File: src/rtl/multicycle_sequencer.sv
// Multi-cycle control FSM for the LEGv8-subset core.
// Steps FETCH/DECODE/EXEC/MEM/WB with req/ready memory handshakes.
module multicycle_sequencer #(
  parameter int MEM_TIMEOUT = 255,
  parameter int CNT_W       = 8
) (
  input  logic        clk,
  input  logic        rst,
  input  logic [31:0] instruction,
  input  logic        zero,
  input  logic        cond_true,
  input  logic        imem_ready,
  input  logic        dmem_ready,
  output logic        imem_req,
  output logic        dmem_req,
  output logic        dmem_we,
  output logic        ir_write,
  output logic        pc_write,
  output logic [1:0]  pc_src,
  output logic        alu_src,
  output logic [1:0]  alu_op,
  output logic        reg_write,
  output logic        mem_to_reg,
  output logic        flag_write,
  output logic        fault,
  output logic [2:0]  state
);

  typedef enum logic [2:0] {
    S_FETCH  = 3'd0,
    S_DECODE = 3'd1,
    S_EXEC   = 3'd2,
    S_MEM    = 3'd3,
    S_WB     = 3'd4,
    S_FAULT  = 3'd7
  } state_t;

  typedef enum logic [3:0] {
    C_ILL,
    C_B,
    C_CBZ,
    C_CBNZ,
    C_BCOND,
    C_MOVZ,
    C_IMM,
    C_RTYPE,
    C_SUBS,
    C_LDUR,
    C_STUR
  } cls_t;

  localparam bit TO_EN = (MEM_TIMEOUT != 0);
  localparam logic [CNT_W-1:0] TO_LAST =
    CNT_W'(MEM_TIMEOUT - 1);
  localparam logic [CNT_W-1:0] CNT_MAX = '1;

  state_t           state_q, state_d;
  cls_t             cls_q, cls_d;
  logic [CNT_W-1:0] cnt_q, cnt_d;
  logic             mem_wait;
  logic             timeout_hit;

  logic [5:0]  op6;
  logic [7:0]  op8;
  logic [8:0]  op9;
  logic [9:0]  op10;
  logic [10:0] op11;
  logic        unused_bits;

  assign op6  = instruction[31:26];
  assign op8  = instruction[31:24];
  assign op9  = instruction[31:23];
  assign op10 = instruction[31:22];
  assign op11 = instruction[31:21];
  assign unused_bits = ^instruction[20:0];

  // Opcode fields are prefix-disjoint, so at most one arm matches.
  always_comb begin
    cls_d = C_ILL;
    unique case (1'b1)
      op6  == 6'b000101:       cls_d = C_B;
      op8  == 8'b10110100:     cls_d = C_CBZ;
      op8  == 8'b10110101:     cls_d = C_CBNZ;
      op8  == 8'b01010100:     cls_d = C_BCOND;
      op9  == 9'b110100101:    cls_d = C_MOVZ;
      op10 == 10'b1001000100:  cls_d = C_IMM;
      op10 == 10'b1101000100:  cls_d = C_IMM;
      op11 == 11'b10001011000: cls_d = C_RTYPE;
      op11 == 11'b11001011000: cls_d = C_RTYPE;
      op11 == 11'b10001010000: cls_d = C_RTYPE;
      op11 == 11'b10101010000: cls_d = C_RTYPE;
      op11 == 11'b11101011000: cls_d = C_SUBS;
      op11 == 11'b11111000010: cls_d = C_LDUR;
      op11 == 11'b11111000000: cls_d = C_STUR;
      default:                 cls_d = C_ILL;
    endcase
  end

  assign mem_wait =
    (state_q == S_FETCH && !imem_ready) ||
    (state_q == S_MEM   && !dmem_ready);

  assign timeout_hit = TO_EN && (cnt_q >= TO_LAST);

  always_comb begin
    state_d    = state_q;
    imem_req   = 1'b0;
    dmem_req   = 1'b0;
    dmem_we    = 1'b0;
    ir_write   = 1'b0;
    pc_write   = 1'b0;
    pc_src     = 2'd2;
    alu_src    = 1'b0;
    alu_op     = 2'b00;
    reg_write  = 1'b0;
    mem_to_reg = 1'b0;
    flag_write = 1'b0;
    // Outputs are forced idle while rst is held so a pending
    // request is withdrawn in the same cycle reset arrives.
    if (!rst) begin
      unique case (state_q)
        S_FETCH: begin
          imem_req = 1'b1;
          if (imem_ready) begin
            ir_write = 1'b1;
            pc_write = 1'b1;
            pc_src   = 2'd0;
            state_d  = S_DECODE;
          end else if (timeout_hit) begin
            state_d = S_FAULT;
          end
        end
        S_DECODE: begin
          state_d = (cls_d == C_ILL) ? S_FAULT : S_EXEC;
        end
        S_EXEC: begin
          state_d = S_FETCH;
          unique case (cls_q)
            C_B: begin
              pc_write = 1'b1;
              pc_src   = 2'd1;
            end
            C_CBZ: begin
              alu_op = 2'b01;
              if (zero) begin
                pc_write = 1'b1;
                pc_src   = 2'd1;
              end
            end
            C_CBNZ: begin
              alu_op = 2'b01;
              if (!zero) begin
                pc_write = 1'b1;
                pc_src   = 2'd1;
              end
            end
            C_BCOND: begin
              alu_op = 2'b01;
              if (cond_true) begin
                pc_write = 1'b1;
                pc_src   = 2'd1;
              end
            end
            C_LDUR, C_STUR: begin
              alu_src = 1'b1;
              alu_op  = 2'b00;
              state_d = S_MEM;
            end
            C_RTYPE: begin
              alu_op  = 2'b10;
              state_d = S_WB;
            end
            C_SUBS: begin
              alu_op     = 2'b10;
              flag_write = 1'b1;
              state_d    = S_WB;
            end
            C_MOVZ, C_IMM: begin
              alu_src = 1'b1;
              alu_op  = 2'b11;
              state_d = S_WB;
            end
            default: state_d = S_FAULT;
          endcase
        end
        S_MEM: begin
          dmem_req = 1'b1;
          dmem_we  = (cls_q == C_STUR);
          alu_src  = 1'b1;
          if (dmem_ready) begin
            state_d = (cls_q == C_STUR) ? S_FETCH : S_WB;
          end else if (timeout_hit) begin
            state_d = S_FAULT;
          end
        end
        S_WB: begin
          reg_write  = 1'b1;
          mem_to_reg = (cls_q == C_LDUR);
          state_d    = S_FETCH;
        end
        S_FAULT: state_d = S_FAULT;
        default: state_d = S_FAULT;
      endcase
    end
  end

  // Saturating wait counter, cleared whenever the state changes.
  always_comb begin
    cnt_d = cnt_q;
    if (state_d != state_q) begin
      cnt_d = '0;
    end else if (mem_wait && cnt_q != CNT_MAX) begin
      cnt_d = cnt_q + CNT_W'(1);
    end
  end

  always_ff @(posedge clk or posedge rst) begin
    if (rst) begin
      state_q <= S_FETCH;
      cls_q   <= C_ILL;
      cnt_q   <= '0;
    end else begin
      state_q <= state_d;
      cnt_q   <= cnt_d;
      if (state_q == S_DECODE) begin
        cls_q <= cls_d;
      end
    end
  end

  assign fault = (state_q == S_FAULT);
  assign state = state_q;

endmodule

File: config.mk
export PLATFORM = ihp-sg13g2
export DESIGN_NAME = multicycle_sequencer
export DESIGN_NICKNAME = d
export VERILOG_FILES = /design/src/rtl/multicycle_sequencer.sv
export SDC_FILE = /design/constraint.sdc
export NUM_CORES = 1
export LEC_CHECK = 0
export ABC_CLOCK_PERIOD_IN_PS = 2980
export CORE_MARGIN = 20
export CORE_UTILIZATION = 40
export DETAILED_ROUTE_END_ITERATION = 12
export DONT_BUFFER_PORTS = 1
export GPL_TIMING_DRIVEN = 0
export PLACE_DENSITY_LB_ADDON = 0.1
export SYNTH_ARGS = -nofsm -noshare
export SYNTH_HDL_FRONTEND = slang
export SYNTH_SLANG_ARGS = --single-unit
export TNS_END_PERCENT = 20
File: constraint.sdc
create_clock -name clk -period 2.98 [get_ports clk]
set_input_delay 0.149 -clock clk [delete_from_list [all_inputs] [get_ports clk]]
set_output_delay 0.149 -clock clk [all_outputs]
set_load 0.02 [all_outputs]
==> results of run 1 <==
==> layout make-up <==
| type | count | share of cell area (%) |
|---|---|---|
| flip-flops and latches | 15 | 26.77 |
| clock buffers | 5 | 2.644 |
| plain buffers | 10 | 7.403 |
| repair buffers | 9 | 2.379 |
| multi-input cells | 148 | 57.17 |
| inverters | 15 | 3.437 |
| clock inverters | 1 | 0.1983 |
==> cells in the mapped netlist, drive strengths merged <==
cell type,instances
nand4,5
or3,3
nand3,4
a221oi,1
nor2,10
and4,2
a21o,2
buf,10
xor2,5
and2,7
a22oi,6
a21oi,9
or2,5
nand2,13
nand3b,3
inv,15
nor4,19
xnor2,4
nor3,11
o21ai,13
and3,5
nor2b,3
mux2,3
nand2b,15
dfrbpq,15
==> power groups by stage <==
| stage | combinational (mW) | clock [mW] | sequential [mW] |
|---|---|---|---|
| finish | 0.217 | 0.113 | 0.341 |
| detailed placement | 0.218 | 0 | 0.344 |
| floorplan | 0.174 | 0 | 0.339 |
| global route | 0.241 | 0.127 | 0.343 |
| global placement | 0.204 | 0 | 0.344 |
| CTS | 0.219 | 0.116 | 0.341 |
==> metrics by stage <==
stage	hold slack, ns	util [%]	std cells
final	0.1200	45.30	203
after global placement	0.3187	42.93	188
after floorplan	0.2908	-	188
after CTS	0.1164	45.30	203
after detailed placement	0.3124	44.01	197
after global routing	0.1149	45.30	203
==> per-layer routing <==
| layer | wire (um) | up-vias | track usage, % |
|---|---|---|---|
| Metal1 | - | 707 | - |
| Metal2 | 2822 | 652 | 13.11 |
| Metal3 | 2499 | 27 | 9.057 |
| Metal4 | 84 | 2 | 0 |
| Metal5 | 3 | - | 0 |
==> worst paths after layout <==
| path | start | endpoint | slack (ns) | cells after the start |
|---|---|---|---|---|
| worst max-delay path | state[2] | mem_to_reg | 1.03 | 9 |
| min in group asynchronous | rst | state[1] | 0.37 | 2 |
| worst max register to register | state[2] | cnt_q[6] | 1.18 | 9 |
| worst min-delay path | rst | state[0] | 0.12 | 2 |
| max in group asynchronous | rst | cnt_q[3] | 2.58 | 2 |
| worst min register to register | cls_q[3] | cls_q[3] | 0.36 | 3 |
==> flip-flops by register name, summed over array words and instances (netlist names) <==
| signal | count |
|---|---|
| state | 3 |
| cls_q | 4 |
| cnt_q | 8 |
==> cells by family after synthesis <==
family	Yosys count
buffers and inverters	25
xor gates and xnor gates	9
DFF	15
AOI/OAI and AO/OA	31
and+or+nand+nor	105
muxes	3
==> cells in the final DEF, fill, tap and decap left out, types with 3 or more instances in the layout <==
master    instances
nor4_1           17
inv_1            15
dfrbpq_1         15
nand2_1          13
o21ai_1          13
nand2b_1         12
buf_4            10
buf_1            10
nor2_1            9
nor3_1            9
a21oi_1           7
and2_1            7
a22oi_1           6
nand4_1           5
and3_1            5
xor2_1            5
or2_1             4
nand3_1           4
xnor2_1           4
nand2b_2          3
nand3b_1          3
or3_1             3
==> worst register-to-register path, stage by stage (launching register included) <==
cell      delay [ns]
dfrbpq_1        0.26
buf_16          0.12
buf_1           0.19
inv_8           0.05
nand3b_1        0.10
buf_4           0.12
nor3_2          0.10
nand4_1         0.34
a21oi_2         0.28
nor4_1          0.11
==> results.json, run 1 <==
{
  "taps": 0,
  "fill_cells": 396,
  "setup_tns_ns": 0,
  "htree_levels": 2,
  "report.final.setup_viol": 0,
  "num-nets-final": 242,
  "slew_headroom_pct": 77.41,
  "place_area_um2": 2667,
  "fp.dieH_um": 120.7,
  "hold_class": "input port to register",
  "cp.arrival_ns": 1.80,
  "power_frac_comb_pct": 32.3,
  "boundaryPins": 55,
  "first_pass_iters": 5,
  "avgSynthCellArea_um2": 13.84,
  "wl_per_cell_um": 26.65,
  "root_buffer": "buf_4",
  "finalPower_mw": 0.6702,
  "hold_violations": 0,
  "synth-xor-area-share_pct": 5.021,
  "grt_pass1_vias": 1407,
  "grt_pass1_wl_mm": 8.848,
  "clock.fmax_mhz": 512.1,
  "cp_slowest_cell": "nand4_1",
  "clk_latency_ns": 0.19,
  "synth_fp_nets": 226,
  "drt_iter0_markers": 50,
  "synth.distinct_cells": 38,
  "drv_fanout": 0,
  "drive_gt1_share_pct": 13.79,
  "path_clk_slew_ns": 0.04,
  "die_area_um2": 14560,
  "clkSinkCount": 15,
  "tightest_slew_ns": 0.5665,
  "synth_compound_area_share_pct": 12.13,
  "clockBufferDepth": 2,
  "switching_share_pct": 27.89,
  "antenna_found_initial": 0,
  "maxSlewViolCount": 0,
  "antenna_cells": 0,
  "finalCritPeriodShare_pct": 65.53,
  "hpwl_mm": 4.349,
  "core_um2": 6060,
  "synth_comb_area_leader": "simple AND/OR/NAND/NOR gates",
  "die_w_um": 120.7,
  "yosys.area.top_type": "dfrbpq_1",
  "cp-end-kind": "output pin",
  "grt_overflow": 0,
  "cp_slowest_stage_delay_ns": 0.34,
  "cts_inserted_buffers": 5,
  "startpoint_type": "register",
  "synth-seq-area-share_pct": 28.25,
  "ir_worst_vdd_mv": 1.133,
  "worst-path-buf-inv": 4,
  "yosysWarnings": 1,
  "synth_top_area_share_pct": 28.25,
  "grt_use_total_pct": 5.420,
  "synth_area_leaders": "dfrbpq_1 (28%), nor4_1 (7.1%), o21ai_1 (4.5%)",
  "final_area_um2": 2745,
  "start_util_pct": 42.93,
  "fin_worst_skew_ns": 0.008255,
  "multi_input_area_um2": 1569,
  "leakage_nw": 214.4,
  "fin_crit_ns": 1.953,
  "dp_worst_setup_slack_ns": 1.192,
  "ys_ff_latch": 15,
  "cp_top_family": "simple AND/OR/NAND/NOR gates",
  "critPathKind": "register to output pin",
  "crit_required_ns": 2.83,
  "ctsHoldBuffers": 0,
  "ant_nets": 0,
  "routed_via_density": 6.837,
  "maxCapViolCount": 0,
  "pwr_density_cell_nw_per_um2": 244.1,
  "cp_max_fo": 8,
  "wl_mm": 5.409,
  "cts_tree": "done",
  "io_buffer_count": 0,
  "p_sw_mw": 0.1869,
  "setup_ws_ns": 1.027,
  "internal_power_mw": 0.4831,
  "yosys.area_share.simple_pct": 41.01,
  "syn_area_um2": 2602,
  "muxShareOfSynthArea_pct": 2.162,
  "area_growth_pct": 5.509,
  "regArea_um2": 734.8,
  "drc": 0,
  "place_congestion": 0.4636,
  "grt_max_degree": 10,
  "cts_setup_buffers": 0,
  "ctsResizeCount": 0,
  "netlist_instances": 188,
  "pwr-share-seq_pct": 50.8,
  "via_count": 1388,
  "rsz0062_at_grt": "no",
  "core.rowCount": 20,
  "path_cells": "buf_16 > buf_1 > inv_8 > nand3b_1 > buf_4 > nor3_2 > nand4_1 > a22oi_1 > nor3_1",
  "clock_power_share_pct": 16.8,
  "status": "completed"
}
(Power assumes the default switching activity.)
==> run 2: changes to the inputs <==
--- a/config.mk
+++ b/config.mk
@@ -5,7 +5,7 @@
 export SDC_FILE = /design/constraint.sdc
 export NUM_CORES = 1
 export LEC_CHECK = 0
-export ABC_CLOCK_PERIOD_IN_PS = 2980
+export ABC_CLOCK_PERIOD_IN_PS = 1600
 export CORE_MARGIN = 20
 export CORE_UTILIZATION = 40
 export DETAILED_ROUTE_END_ITERATION = 12
==> constraint.sdc (replaced) <==
create_clock -name clk -period 1.6 [get_ports clk]
set_input_delay 0.08 -clock clk [delete_from_list [all_inputs] [get_ports clk]]
set_output_delay 0.08 -clock clk [all_outputs]
set_load 0.02 [all_outputs]
==> run 2 against run 1 <==
Effect of this change:
- combinational power increased by 96%
- routed wire length increased by 3.5%
- cell area increased by 6.0%
- register-to-register slack got worse by 1.0 ns
- sequential share of layout area decreased by 1.4 points
- critical endpoint unchanged
==> results.json, run 2 (same netlist as run 1, synthesis figures left out) <==
{
  "clkSinkCount": 15,
  "core.rowCount": 20,
  "fin_crit_ns": 1.490,
  "finalPower_mw": 1.272,
  "antenna_cells": 0,
  "wl_per_cell_um": 26.16,
  "hold_end": "state[0]",
  "worstHoldPathCells": 2,
  "grt_pass1_wl_mm": 8.863,
  "multi_input_area_um2": 1595,
  "report.final.setup_viol": 0,
  "grt_pass1_vias": 1421,
  "p_sw_mw": 0.3566,
  "final_area_um2": 2910,
  "cp_slowest_stage_delay_ns": 0.28,
  "clock_power_share_pct": 16.6,
  "drv_fanout": 0,
  "boundaryPins": 55,
  "ant_nets": 0,
  "crit_required_ns": 1.52,
  "pwr_density_cell_nw_per_um2": 437.0,
  "path_clk_slew_ns": 0.04,
  "antenna_found_initial": 0,
  "clock.fmax_mhz": 671.2,
  "cp_top_family": "simple AND/OR/NAND/NOR gates",
  "critPathKind": "register to output pin",
  "io_buffer_count": 0,
  "drc": 0,
  "cp-end-kind": "output pin",
  "cp_slowest_cell": "nand4_1",
  "leakage_nw": 207.8,
  "grt_overflow": 0,
  "ir_worst_vdd_mv": 3.085,
  "area_growth_pct": 11.86,
  "hold_class": "input port to register",
  "final_util_pct": 48.02,
  "root_buffer": "buf_4",
  "drive_gt1_share_pct": 19.63,
  "placed_cells": 197,
  "via_count": 1423,
  "largest-register": "cnt_q",
  "cts_inserted_buffers": 5,
  "reg2reg_to": "cnt_q[6]",
  "fp.dieH_um": 120.7,
  "clockBufferDepth": 2,
  "pwr-share-seq_pct": 49.9,
  "cts_tree": "done",
  "routed_via_density": 6.650,
  "slew_headroom_pct": 75.46,
  "cp.arrival_ns": 1.41,
  "setup_tns_ns": 0,
  "worst-path-buf-inv": 0,
  "internal_power_mw": 0.9149,
  "taps": 0,
  "finalNonFillerCells": 214,
  "maxCapViolCount": 0,
  "crit_path_start": "cnt_q[5]",
  "finalCritPeriodShare_pct": 93.12,
  "hpwl_mm": 4.349,
  "hold_violations": 0,
  "wl_mm": 5.598,
  "place_congestion": 0.4636,
  "reg2regPathDepth": 10,
  "power_frac_comb_pct": 33.4,
  "place_area_um2": 2667,
  "mostFrequentLayoutCells": "nor4_1 (16), inv_1 (14)",
  "tightest_slew_ns": 0.6153,
  "die_w_um": 120.7,
  "maxSlewViolCount": 0,
  "path_cells": "nand4_1 > nor4_1 > mux2_2 > nor3_1 > a22oi_1 > nor3_2",
  "regArea_um2": 738.5,
  "fin_worst_skew_ns": 0.008896,
  "grt_use_total_pct": 5.427,
  "grt_max_degree": 10,
  "die_area_um2": 14560,
  "largest_reg_flops": 8,
  "status": "completed",
  "worstHoldStart": "rst",
  "start_util_pct": 42.93,
  "clk_latency_ns": 0.19,
  "core_um2": 6060,
  "htree_levels": 2,
  "num-nets-final": 253,
  "reg2reg_slack_ns": 0.14,
  "switching_share_pct": 28.04,
  "drt_iter0_markers": 67,
  "final_common_cell": "nor4_1",
  "timing.rr.start": "state[0]",
  "fill_cells": 384,
  "startpoint_type": "register",
  "cp_max_fo": 4,
  "first_pass_iters": 4
}
-- run 2: power by group through the flow --
stage                     sequential [mW]  combinational (mW)  clock, mW
after detailed placement            0.640               0.405          0
after CTS                           0.635               0.409      0.216
final                               0.635               0.425      0.212
after floorplan                     0.631               0.325          0
after global routing                0.639               0.471      0.236
after global placement              0.640               0.379          0
-- run 2: metal layers --
metal	share of wire [%]	GRT usage [%]	vias up	routed length [um]
Metal5	0	0	-	0
Metal3	46	9.057	36	2551
Metal2	52	13.14	657	2916
Metal4	2.3	0	0	129
Metal1	-	-	730	-
-- run 2: area by class of cell --
class                           count  area share, %
Clock buffer                        5          2.494
Buffer                             10          6.983
Sequential cell                    15          25.37
Multi-Input combinational cell    148          54.80
Timing Repair Buffer               20          6.858
Inverter                           15          3.304
Clock inverter                      1         0.1870
-- run 2: what timing repair did --
item	in CTS	in global routing
hold buffers	0	0
setup endpoints to repair	14	12
gates cloned	0	0
setup buffers	5	6
pin swaps	1	7
gates resized for setup	4	7
-- run 2: per-stage QoR --
step                hold WS, ns  setup WS, ns
floorplan                0.2218        0.3332
global placement         0.2486       0.03863
detailed placement       0.2434       -0.1880
CTS                     0.04739      0.002285
global route            0.07618      -0.01033
finish                  0.05101        0.1101
-- run 2: worst max-delay path by stage --
stage            endpoint  slack, ns  cells after the start
3_3_place_gp     cnt_q[1]       0.04                      8
4_1_cts          cnt_q[7]      0.002                      9
2_1_floorplan    cnt_q[0]       0.33                      7
6_report       mem_to_reg       0.11                      6
5_1_grt        mem_to_reg      -0.01                      6
3_5_place_dp     cnt_q[7]      -0.19                      9
